--- src/rtl/uint2float_pkg.sv ---
// Shared constants and the stage-2 register layout for the unsigned-to-float converter.
package uint2float_pkg;

    localparam int unsigned FP_EXP_W = 8;
    localparam int unsigned FP_MAN_W = 23;
    localparam int unsigned FP_BIAS  = 127;
    localparam int unsigned UINT_W   = 32;

    typedef struct packed {
        logic                zero;
        logic [FP_EXP_W-1:0] exp;
        logic [UINT_W-1:0]   m;
    } s2_t;

endpackage

--- src/rtl/uint2float_clz.sv ---
// Combinational 32-bit leading-zero counter: halving tree yielding a 5-bit count and an all-zero flag.
module uint2float_clz
    import uint2float_pkg::*;
(
    input  logic [UINT_W-1:0] a,
    output logic [4:0]        cnt,
    output logic              all_zero
);

    logic [UINT_W-1:0] v;

    // Each level tests the upper half of what is left and shifts it out when it is empty.
    always_comb begin
        v   = a;
        cnt = '0;
        if (v[31:16] == '0) begin
            cnt[4] = 1'b1;
            v      = v << 16;
        end
        if (v[31:24] == '0) begin
            cnt[3] = 1'b1;
            v      = v << 8;
        end
        if (v[31:28] == '0) begin
            cnt[2] = 1'b1;
            v      = v << 4;
        end
        if (v[31:30] == '0) begin
            cnt[1] = 1'b1;
            v      = v << 2;
        end
        if (v[31] == 1'b0) begin
            cnt[0] = 1'b1;
        end
        all_zero = (a == '0);
    end

endmodule

--- src/rtl/uint2float_unit.sv ---
// Versat unit: 32-bit unsigned integer to IEEE-754 single, 3-stage pipeline (capture, normalize, pack).
// Define UINT2FLOAT_RNE_EN for round-to-nearest-even; otherwise the mantissa is truncated.
module uint2float_unit
    import uint2float_pkg::*;
#(
    parameter int unsigned DATA_W = 32
) (
    input  logic              clk,
    input  logic              rst_n,
    input  logic              running,
    input  logic              run,
    input  logic [DATA_W-1:0] in0,
    (* versat_latency = 3 *)
    output logic [DATA_W-1:0] out0
);

    if (DATA_W != 32) begin : g_bad_width
        $error("uint2float_unit supports only DATA_W = 32");
    end

    // Exponent of a value whose MSB sits at bit 31, before subtracting leading zeros.
    localparam logic [FP_EXP_W-1:0] EXP_TOP = FP_EXP_W'(FP_BIAS + UINT_W - 1);

    logic [DATA_W-1:0] s1_q;
    s2_t               s2_d, s2_q;
    logic [DATA_W-1:0] out_d;

    logic [4:0] lz;
    logic       lz_zero;

    uint2float_clz u_clz (
        .a        (s1_q),
        .cnt      (lz),
        .all_zero (lz_zero)
    );

    always_comb begin
        s2_d      = '0;
        s2_d.zero = lz_zero;
        s2_d.m    = s1_q << lz;
        s2_d.exp  = EXP_TOP - {3'b000, lz};
    end

    logic [FP_EXP_W-1:0] exp_r;
    logic [FP_MAN_W-1:0] man_r;

`ifdef UINT2FLOAT_RNE_EN
    logic            guard, sticky, inc;
    logic [FP_MAN_W:0] man_sum;

    always_comb begin
        guard   = s2_q.m[7];
        sticky  = |s2_q.m[6:0];
        inc     = guard & (sticky | s2_q.m[8]);
        man_sum = {1'b0, s2_q.m[30:8]} + {{FP_MAN_W{1'b0}}, inc};
        // A carry out leaves the mantissa all-zero and bumps the exponent; max exp stays 159.
        man_r   = man_sum[FP_MAN_W-1:0];
        exp_r   = s2_q.exp + {{(FP_EXP_W-1){1'b0}}, man_sum[FP_MAN_W]};
    end
`else
    always_comb begin
        man_r = s2_q.m[30:8];
        exp_r = s2_q.exp;
    end
`endif

    always_comb begin
        out_d = '0;
        if (!s2_q.zero) begin
            out_d = {1'b0, exp_r, man_r};
        end
    end

    logic unused_bits;
    assign unused_bits = ^{s2_q.m[31], s2_q.m[7:0]};

    always_ff @(posedge clk or negedge rst_n) begin
        if (!rst_n) begin
            s1_q <= '0;
            s2_q <= '0;
            out0 <= '0;
        end else if (run) begin
            s1_q <= '0;
            s2_q <= '0;
            out0 <= '0;
        end else if (running) begin
            s1_q <= in0;
            s2_q <= s2_d;
            out0 <= out_d;
        end
    end

endmodule

--- config.mk ---
export PLATFORM = ihp-sg13g2
export DESIGN_NAME = uint2float_unit
export DESIGN_NICKNAME = d
export VERILOG_FILES = /design/src/rtl/uint2float_pkg.sv /design/src/rtl/uint2float_clz.sv /design/src/rtl/uint2float_unit.sv
export SDC_FILE = /design/constraint.sdc
export NUM_CORES = 1
export LEC_CHECK = 0
export BUFFER_PORTS_ARGS = -buffer_cell sg13g2_buf_2
export CORE_MARGIN = 20
export CORE_UTILIZATION = 55
export CTS_CLUSTER_DIAMETER = 30
export DETAILED_ROUTE_END_ITERATION = 12
export PLACE_DENSITY_LB_ADDON = 0.25
export SYNTH_ARGS = -nofsm -noshare
export SYNTH_HDL_FRONTEND = slang
export SYNTH_SLANG_ARGS = --single-unit
--- constraint.sdc ---
create_clock -name clk -period 3.1 [get_ports clk]
set_input_delay 0.465 -clock clk [delete_from_list [all_inputs] [get_ports clk]]
set_output_delay 0.465 -clock clk [all_outputs]
set_load 0.01 [all_outputs]
==> impl_results.md, run 1 <==
* Die Ht at approximately 190 um
* First-pass GRT wire length at approximately 44000 um
* Antenna Nets Post-Route at 0
* Status: complete, but fails checks
* Final nets at roughly 980
* Commonest cells in the netlist: 108 x nand2_1, 99 x a21oi_1, 93 x dfrbpq_1
* CTS root buffer: buf_8
* Post-DP HPWL at ~23000 um
* # fillers at between 1k and 1.5k
* Initial Utilization at 0.562
* Core area at around 21000 um2
* Failing checks: fanout limit
* Worst Setup Start Kind: flop
* Inst Count DP at just over 900
* Total Power at between 3 and 4 mW
* Largest net degree at the start of global routing at 17
* Clock-pin slew on the worst setup and hold paths at 0.03 ns
* Synthesis-to-finish area growth at 10.5%
* Overall routing resource usage at 0.111
* Share of layout cells above drive strength 1 at 0.100
* Post-Layout Cell Count at around 950
* Highest clock rate at roughly 350 MHz
* Slew @ Worst Pin at roughly 0.46 ns
* Mapped Avg Cell Area at 14.0 um2
* Post-synth cell types at 37
* Sequential Area at roughly 4600 um2
* Synth top area share at 0.387
* Via Count at between 6k and 7k
* Peak VDD IR at 10.9 mV
* Avg Vias per Cell at 7.24
* Die area at 34700 um2
* Initial antenna violation count at 0
* Ys Warns at 1
* # resized after CTS at 0
* Synthesized area at around 12000 um2
* Fin crit period at a little under 3 ns
* Count leader, synth: nand2_1
* Worst-Skew Late Latency at slightly above 0.3 ns
* Synth Instances at roughly 850
* DR pass1 iterations at 5
* Wire per inst at just over 30 um
* Pins Over Slew Limit at 0
* Fin. Hold Viols at 0
* Post-route DRC at 0
* Rows at 38
* Critical Path AT at between 3 and 4 ns
* Final period util at 0.932
* Area leader, netlist: dfrbpq_1
* CP Class: reg -> reg
* Hold slack final at roughly 0.30 ns
* # Post-CTS Setup Buffers at 0
* Setup_tns at 0 ns
* CTS tree: done
* Max Cap Viol at 0
* Yosys reg bits at 93
* Inserted Diodes at 0
* Max FO, Critical Path at 8
* CP Data Required Time at 3.28 ns
* Final setup skew at about 0.029 ns
* Initial DRC count at 618
* Place WS at approximately 0.33 ns
* Vias in the first global route at ~6.5k
* Syn_nets at about 880
* Die Width at ~190 um
* Grt total ovfl at 0
* Final WL at around 29000 um
* Static Leak at between 500 and 600 nW
* TritonCTS Buffers at 17
* CTS max path bufs at 2
* Max-slew headroom at 0.817
* HP Class: reg -> reg
* Sequential area share after synthesis at 0.387
* Area of the multi-input gates at roughly 6000 um2
* Max-fanout violation count at 1
* RSZ-0062 raised after global routing: false
* # clock sinks at 93
* Final number of setup-violating endpoints at 0
* Hold_buf cts at 0
* PD cells at around 280 nW/um2
* Top cells by area, synth: dfrbpq_1 39%, a21oi_1 7.6%, nand2_1 6.7%
* Crit end category: flop
* N_taps at 0
* Port Buffers at 66
* H-tree levels at 4
* RePlAce Congestion at roughly 0.54
* Worst setup margin at ~0.21 ns
* Main synth FF type: dfrbpq_1
* I/O Pins at just under 70
## registers in the layout, summed over array words and instances (netlist names)
signal  count
exp_r       7
s1_q       32
s2_q        1
out0       30
man_r      23
## report_power, final
part           internal (mW)  total [mW]  switching (mW)
Clock                  0.776        1.14           0.360
Combinational          0.261       0.716           0.455
Sequential              1.73        1.78          0.0494
Total                   2.77        3.64           0.864
## through the flow
stage                util  instance area (um2)
detailed placement  0.585                12300
global route        0.621                13000
global placement    0.585                12300
CTS                 0.621                13000
floorplan               -                11800
finish              0.621                13000
## worst max-delay path, stage by stage, from the launching register on
cell      delay, ns
dfrbpq_1       0.26
or4_1          0.33
nor4_1         0.23
buf_1          0.21
nand3_1        0.11
a221oi_1       0.19
o21ai_1        0.16
a21oi_1        0.19
buf_1          0.23
mux2_1         0.23
and3_1         0.10
or4_1          0.18
a221oi_1       0.25
nor2_1         0.10
## cell usage in the layout (no fill, tap or decap), types with 7 or more instances in the layout
cell	netlist	routed
a221oi_1	30	30
mux2_1	26	26
o21ai_1	68	68
buf_2	20	67
a21o_1	18	18
a21oi_1	99	99
buf_1	62	118
nor2_1	61	61
or4_1	7	7
nor3_1	23	23
nand3_1	30	30
dfrbpq_1	93	93
inv_1	51	54
a22oi_1	46	46
and2_1	20	20
nand2_1	108	108
or3_1	9	9
nor4_1	7	7
nor2b_1	7	7
buf_16	0	16
## cell families after synthesis
| logic type | Yosys count | synth area share |
|---|---|---|
| AOI/OAI and AO/OA | 263 | 0.230 |
| xor gates and xnor gates | 2 | 0.00246 |
| buffers and inverters | 153 | 0.108 |
| DFF | 93 | 0.387 |
| muxes | 29 | 0.0497 |
| other | 1 | 0.000616 |
| and+or+nand+nor | 304 | 0.223 |
## metal layers
metal | wire, um | vias up | GRT usage
Metal5 | 211 | - | 0
Metal4 | 3010 | 30 | 0.0135
Metal3 | 11900 | 503 | 0.166
Metal2 | 13700 | 3100 | 0.281
Metal1 | - | 3233 | -
## final timing paths
| check | endpoint | startpoint | slack [ns] | cells after the start |
|---|---|---|---|---|
| min in group asynchronous | out0[18]$_DFFE_PN0P_ | rst_n | 0.39 | 1 |
| max reg2reg | man_r[17]$_DFFE_PN0P_ | s1_q[20]$_DFFE_PN0P_ | 0.21 | 13 |
| max | man_r[17]$_DFFE_PN0P_ | s1_q[20]$_DFFE_PN0P_ | 0.21 | 13 |
| min reg2reg | out0[2]$_DFFE_PN0P_ | man_r[2]$_DFFE_PN0P_ | 0.30 | 2 |
| min | out0[2]$_DFFE_PN0P_ | man_r[2]$_DFFE_PN0P_ | 0.30 | 2 |
| max in group asynchronous | out0[6]$_DFFE_PN0P_ | rst_n | 1.99 | 4 |
## final cells by class
type                            instances  area share
Multi-Input combinational cell        598       0.457
Sequential cell                        93       0.350
Timing Repair Buffer                  185       0.112
Clock buffer                           17      0.0575
Inverter                               51      0.0213
Clock inverter                          3     0.00125
Tie cell                                1    0.000557
Power figures use the tool's default switching activity.
==> run 2, diff against run 1 <==
--- a/config.mk
+++ b/config.mk
@@ -7,7 +7,7 @@
 export LEC_CHECK = 0
 export BUFFER_PORTS_ARGS = -buffer_cell sg13g2_buf_2
 export CORE_MARGIN = 20
-export CORE_UTILIZATION = 55
+export CORE_UTILIZATION = 25
 export CTS_CLUSTER_DIAMETER = 30
 export DETAILED_ROUTE_END_ITERATION = 12
 export PLACE_DENSITY_LB_ADDON = 0.25
==> run 2 against run 1 <==
  * The flow still finishes with violations (fanout limit)
  * Clock power barely moved
  * Sequential share of layout area shrank 0.16 points
  * Die area rose by 90%
  * Maximum frequency decreased by 0.78%
  * Routed wire length is 13% higher
  * Combinational power up 3.8%
  * Cell area is 0.47% higher
  * Final cell count is 0.53% higher
  * Via count fell by 4.1%
  * Register-to-register slack got worse by 0.02 ns
  * Critical endpoint is now man_r[20]$_DFFE_PN0P_
  * Largest power group unchanged
==> impl_results.md, run 2 (synthesis gave the netlist of run 1 again) <==
* Status: complete, but fails checks
* Failing checks: fanout limit
* Initial Utilization at 0.257
* I/O Pins at slightly below 70
* CP Data Required Time at around 3.3 ns
* CTS tree: done
* CTS max path bufs at 2
* Final period util at 0.940
* Grt total ovfl at 0
* Wire per inst at between 30 and 40 um
* Post-route DRC at 0
* Final number of setup-violating endpoints at 0
* Max FO, Critical Path at 8
* Fin crit period at 2.91 ns
* Total Power at about 3.7 mW
* PD cells at roughly 280 nW/um2
* Most frequent CP cell: a221oi_1
* Die Ht at about 260 um
* Initial DRC count at 400
* DR pass1 iterations at 4
* Avg Vias per Cell at 6.91
* Antenna Nets Post-Route at 0
* Post-DP HPWL at 26100 um
* Max Cap Viol at 0
* Worst path max stage delay at between 0.2 and 0.3 ns
* Core area at around 46000 um2
* RePlAce Congestion at just over 0.5
* Slew @ Worst Pin at roughly 0.43 ns
* Metal2 Use GR at 0.151
* Final setup skew at 0.0109 ns
* First-pass GRT wire length at between 40000 and 50000 um
* Critical-path cell list: or4_1 -> nor4_2 -> a221oi_1 -> buf_2 -> buf_1 -> a221oi_1 -> o21ai_1 -> buf_1 -> buf_1 -> a221oi_1 -> nor3_1 -> a21oi_2 -> a22oi_1 -> a221oi_1 -> a21oi_1
* GR Util Metal3 at 0.117
* Worst-Skew Late Latency at slightly above 0.3 ns
* Worst Setup Start Kind: flop
* Place WS at roughly 0.22 ns
* Commonest non-fill, non-tap cell in the layout: buf_1
* Crit end category: flop
* Synthesis-to-finish area growth at 11.0%
* Post-Layout Cell Count at 953
* Setup_tns at 0 ns
* Critical Path AT at 3.09 ns
* Worst setup margin at approximately 0.19 ns
* CTS root buffer: buf_8
* Overall routing resource usage at 0.0663
* Inst Count DP at 931
* Slowest-stage cell, CP: or4_1
* Share of layout cells above drive strength 1 at 0.106
* Die Width at between 200 and 300 um
* Pins Over Slew Limit at 0
* # clock sinks at just over 90
* Final WL at 32600 um
* GRT Max-Usage Layer: Metal2
* Die area at ~66000 um2
* # fillers at about 3.2k
* GR Metal4 Demand/Resource at 0.000330
* Inserted Diodes at 0
* Fin. Hold Viols at 0
* Max-fanout violation count at 1
* Max-slew headroom at 0.828
* HP Class: reg -> reg
* Final nets at roughly 1000
* Vias in the first global route at between 6k and 7k
* Initial antenna violation count at 0
* TritonCTS Buffers at 17
* Clock-pin slew on the worst setup and hold paths at 0.03 ns
* Top reg by flops: s1_q
* Rows at between 50 and 60
* Largest net degree at the start of global routing at 17
* Largest register FFs at 32
* Peak VDD IR at 4.45 mV
* Port Buffers at between 60 and 70
* RSZ-0062 raised after global routing: false
* CP Class: reg -> reg
* Static Leak at 2090 nW
* Highest clock rate at around 340 MHz
* H-tree levels at 4
* Commonest non-fill, non-tap cells in the layout: 117 x buf_1, 108 x nand2_1, 99 x a21oi_1
* N_taps at 0
* Via Count at around 6.6k
run 2: changes by cell type in the layout (fill, tap and decap cells not counted):
cell,before,now
buf_2,67,72
buf_1,118,117
buf_8,1,2
run 2: path summary, 6_finish.rpt:
| path | startpoint | to | slack, ns | cells after the start |
|---|---|---|---|---|
| min reg2reg | man_r[9]$_DFFE_PN0P_ | man_r[9]$_DFFE_PN0P_ | 0.28 | 2 |
| max | s1_q[17]$_DFFE_PN0P_ | man_r[20]$_DFFE_PN0P_ | 0.19 | 15 |
| max in group asynchronous | rst_n | s1_q[7]$_DFFE_PN0P_ | 1.98 | 4 |
| min | man_r[9]$_DFFE_PN0P_ | man_r[9]$_DFFE_PN0P_ | 0.28 | 2 |
| min in group asynchronous | rst_n | man_r[11]$_DFFE_PN0P_ | 0.44 | 1 |
| max reg2reg | s1_q[17]$_DFFE_PN0P_ | man_r[20]$_DFFE_PN0P_ | 0.19 | 15 |
run 2: per-stage QoR:
stage / utilization / hold WS, ns / cell area, um2
after floorplan: - / 0.261 / 11800
after global routing: 0.285 / 0.267 / 13100
after global placement: 0.268 / 0.275 / 12300
after detailed placement: 0.268 / 0.276 / 12300
after CTS: 0.285 / 0.254 / 13100
final: 0.285 / 0.282 / 13100
run 2: report_power, final:
part	internal, mW	total, mW	switching, mW
Clock	0.776	1.16	0.383
Sequential	1.73	1.78	0.0448
Combinational	0.269	0.743	0.474
run 2: what timing repair did:
action	CTS	global route
endpoints found under the setup margin	0	1
resized for setup	0	0
setup buffers	0	2
hold buffers	0	0
run 2: final cells by class:
type	instances	area, um2	area share
Timing Repair Buffer	190	1530	0.117
Tie cell	1	7.26	0.000555
Sequential cell	93	4560	0.348
Inverter	51	278	0.0212
Multi-Input combinational cell	598	5950	0.455
Clock buffer	17	749	0.0573
Clock inverter	3	16.3	0.00125
run 2: worst max-delay path: cells and delay by family (launching register included):
family                 cells  cell delay (ns)
AOI/OAI and AO/OA          8             1.25
buffers and inverters      4             0.65
DFF                        1             0.25
and+or+nand+nor            3             0.63
run 2: routing by layer:
layer,up-vias,routed length [um]
Metal1,3237,-
Metal3,214,16200
Metal5,-,5
Metal4,2,1450
Metal2,3130,14900
==> run 3, diff against run 2 <==
--- a/config.mk
+++ b/config.mk
@@ -6,7 +6,7 @@
 export NUM_CORES = 1
 export LEC_CHECK = 0
 export BUFFER_PORTS_ARGS = -buffer_cell sg13g2_buf_2
-export CORE_MARGIN = 20
+export CORE_MARGIN = 22
 export CORE_UTILIZATION = 25
 export CTS_CLUSTER_DIAMETER = 30
 export DETAILED_ROUTE_END_ITERATION = 12
==> run 3 against run 2 <==
  * The flow still finishes with violations (fanout limit)
  * Register-to-register slack improved by 0.07 ns
  * Count of clock-buffer cells in the layout did not move
  * Critical path depth fell by 1
  * Cell area is 0.44% higher
  * Non-clock buffer count grew 10
  * First-iteration DRC count fell by 15%
  * Final cell count grew 1.0%
  * Critical endpoint is now man_r[22]$_DFFE_PN0P_
==> impl_results.md, run 3 (synthesis gave the netlist of run 1 again) <==
* Status: complete, but fails checks
* Failing checks: fanout limit
* Seq pwr share at 0.482
* CTS max path bufs at 2
* Synthesis-to-finish area growth at 11.5%
* Inserted Diodes at 0
* Fin crit period at around 2.8 ns
* Flop-to-flop setup slack at 0.26 ns
* Core area at ~47000 um2
* First-pass GRT wire length at 50300 um
* Peak VDD IR at between 4 and 5 mV
* Slowest-stage cell, CP: or4_1
* Clock-pin slew on the worst setup and hold paths at 0.03 ns
* Worst Setup Start Kind: flop
* CP top delay family: compound AO/OA/AOI/OAI gates
* Clk pwr share at 0.313
* PD cells at roughly 280 nW/um2
* Final number of setup-violating endpoints at 0
* Final setup skew at around 0.011 ns
* Max-fanout violation count at 1
* Die area at slightly below 70000 um2
* Highest clock rate at around 350 MHz
* Overall routing resource usage at 0.0651
* Wire per inst at ~35 um
* Initial Utilization at 0.252
* Vias in the first global route at between 6k and 7k
* DR pass1 iterations at 5
* Buffer and inverter count on the worst path at 4
* CP Data Required Time at 3.28 ns
* CTS root buffer: buf_8
* Via Count at 6699
* Post-layout util at 0.281
* Share of layout cells above drive strength 1 at 0.105
* Critical-path cell list: or4_1 -> nor4_2 -> a221oi_1 -> buf_2 -> buf_1 -> a21o_1 -> o21ai_1 -> buf_1 -> buf_1 -> mux2_1 -> nor2_1 -> o21ai_1 -> a221oi_1 -> a21oi_1
* Initial DRC count at 340
* Max-slew headroom at 0.871
* Final instance area at ~13000 um2
* N_taps at 0
* # fillers at around 3.3k
* Hold_buf cts at 0
* Switching share of power at 0.246
* Worst-Skew Late Latency at around 0.31 ns
* Hold Startpoint: man_r[9]$_DFFE_PN0P_
* CP Class: reg -> reg
* Initial antenna violation count at 0
* Slew @ Worst Pin at around 0.32 ns
* RePlAce Congestion at ~0.52
* Worst Hold Path Cells at 2
* Post-DP HPWL at around 27000 um
* Max FO, Critical Path at 8
* Hold Path Sink: man_r[9]$_DFFE_PN0P_
* Commonest non-fill, non-tap cells in the layout: 127 x buf_1, 108 x nand2_1, 99 x a21oi_1
* I/O Pins at 68
* Static Leak at 2140 nW
* RR Startpoint: s1_q[22]$_DFFE_PN0P_
* CTS tree: done
* Rows at 57
* Crit end category: flop
* Sw Pwr at a little over 0.9 mW
* HP Class: reg -> reg
* Most frequent CP cell: buf_1
* Port Buffers at 66
* Largest register FFs at 32
* Top reg by flops: s1_q
* Commonest non-fill, non-tap cell in the layout: buf_1
* R2r worst-path depth at 14
* Post-route DRC at 0
* Die Width at 261 um
* # clock sinks at a little over 90
* Final period util at 0.917
* Fin. Hold Viols at 0
* Max Cap Viol at 0
* Comb power frac at 0.205
* Internal power at 2.78 mW
* Reg-to-reg endpoint: man_r[22]$_DFFE_PN0P_
* Pins Over Slew Limit at 0
* Die Ht at about 260 um
* Antenna Nets Post-Route at 0
* Area after DPL at between 10000 and 15000 um2
* H-tree levels at 4
* TritonCTS Buffers at 17
* Largest net degree at the start of global routing at 17
* Final WL at 33400 um
* Final nets at 998
* Grt total ovfl at 0
* RSZ-0062 raised after global routing: false
* Critical Path AT at slightly above 3 ns
* Setup_tns at 0 ns
* Worst path max stage delay at ~0.30 ns
* Avg Vias per Cell at 6.96
-- run 3: cell types whose count changed in the layout (fill, tap and decap cells not counted), sizes merged --
cell / before / now
buf: 207 / 217
-- run 3: worst register-to-register path, stage delays in order (launching register included) --
cell and delay, ns:
dfrbpq_1 0.19, or4_1 0.30, nor4_2 0.28, a221oi_1 0.16
buf_2 0.15, buf_1 0.08, a21o_1 0.14, o21ai_1 0.20
buf_1 0.23, buf_1 0.22, mux2_1 0.20, nor2_1 0.06
o21ai_1 0.15, a221oi_1 0.24, a21oi_1 0.10
-- run 3: per-layer routing --
layer | wire (um) | global-route usage | vias up
Metal1 | - | - | 3268
Metal2 | 15000 | 0.144 | 3190
Metal3 | 16900 | 0.116 | 236
Metal4 | 1520 | 0.00216 | 5
Metal5 | 29 | 0 | -
-- run 3: final cells by class --
| type | count | area, um2 | share of cell area |
|---|---|---|---|
| Timing Repair Buffer | 200 | 1580 | 0.121 |
| Sequential cell | 93 | 4560 | 0.347 |
| Tie cell | 1 | 7.26 | 0.000552 |
| Inverter | 51 | 278 | 0.0211 |
| Clock buffer | 17 | 749 | 0.0570 |
| Multi-Input combinational cell | 598 | 5950 | 0.453 |
| Clock inverter | 3 | 16.3 | 0.00124 |
-- run 3: per-stage QoR --
stage	std cells	total power, mW	hold slack, ns	setup slack (ns)
2_1_floorplan	845	2.29	0.261	0.795
3_3_place_gp	940	2.54	0.278	0.397
3_5_place_dp	940	2.53	0.278	0.297
4_1_cts	960	3.70	0.287	0.280
5_1_grt	963	3.84	0.290	0.0757
6_report	963	3.69	0.284	0.259
-- run 3: how the worst max path moves through the flow --
stage / startpoint / end / slack, ns / cells after the start
after floorplan: s1_q[19]$_DFFE_PN0P_ / man_r[15]$_DFFE_PN0P_ / 0.79 / 15
after global placement: s1_q[11]$_DFFE_PN0P_ / man_r[20]$_DFFE_PN0P_ / 0.40 / 13
after detailed placement: s1_q[26]$_DFFE_PN0P_ / man_r[20]$_DFFE_PN0P_ / 0.30 / 13
after CTS: s1_q[26]$_DFFE_PN0P_ / man_r[20]$_DFFE_PN0P_ / 0.28 / 13
after global routing: s1_q[22]$_DFFE_PN0P_ / man_r[22]$_DFFE_PN0P_ / 0.08 / 14
final: s1_q[22]$_DFFE_PN0P_ / man_r[22]$_DFFE_PN0P_ / 0.26 / 14
-- run 3: power by group through the flow --
stage / Combinational (mW) / Clock [mW] / Sequential (mW)
2_1_floorplan: 0.522 / 0 / 1.77
3_5_place_dp: 0.736 / 0 / 1.79
6_report: 0.757 / 1.15 / 1.78
5_1_grt: 0.824 / 1.23 / 1.79
4_1_cts: 0.739 / 1.18 / 1.78
3_3_place_gp: 0.742 / 0 / 1.79
-- run 3: repair_timing --
item,in CTS,in global routing
hold endpoints to repair,0,0
gates resized for setup,0,0
setup endpoints to repair,0,1
setup buffers,0,3
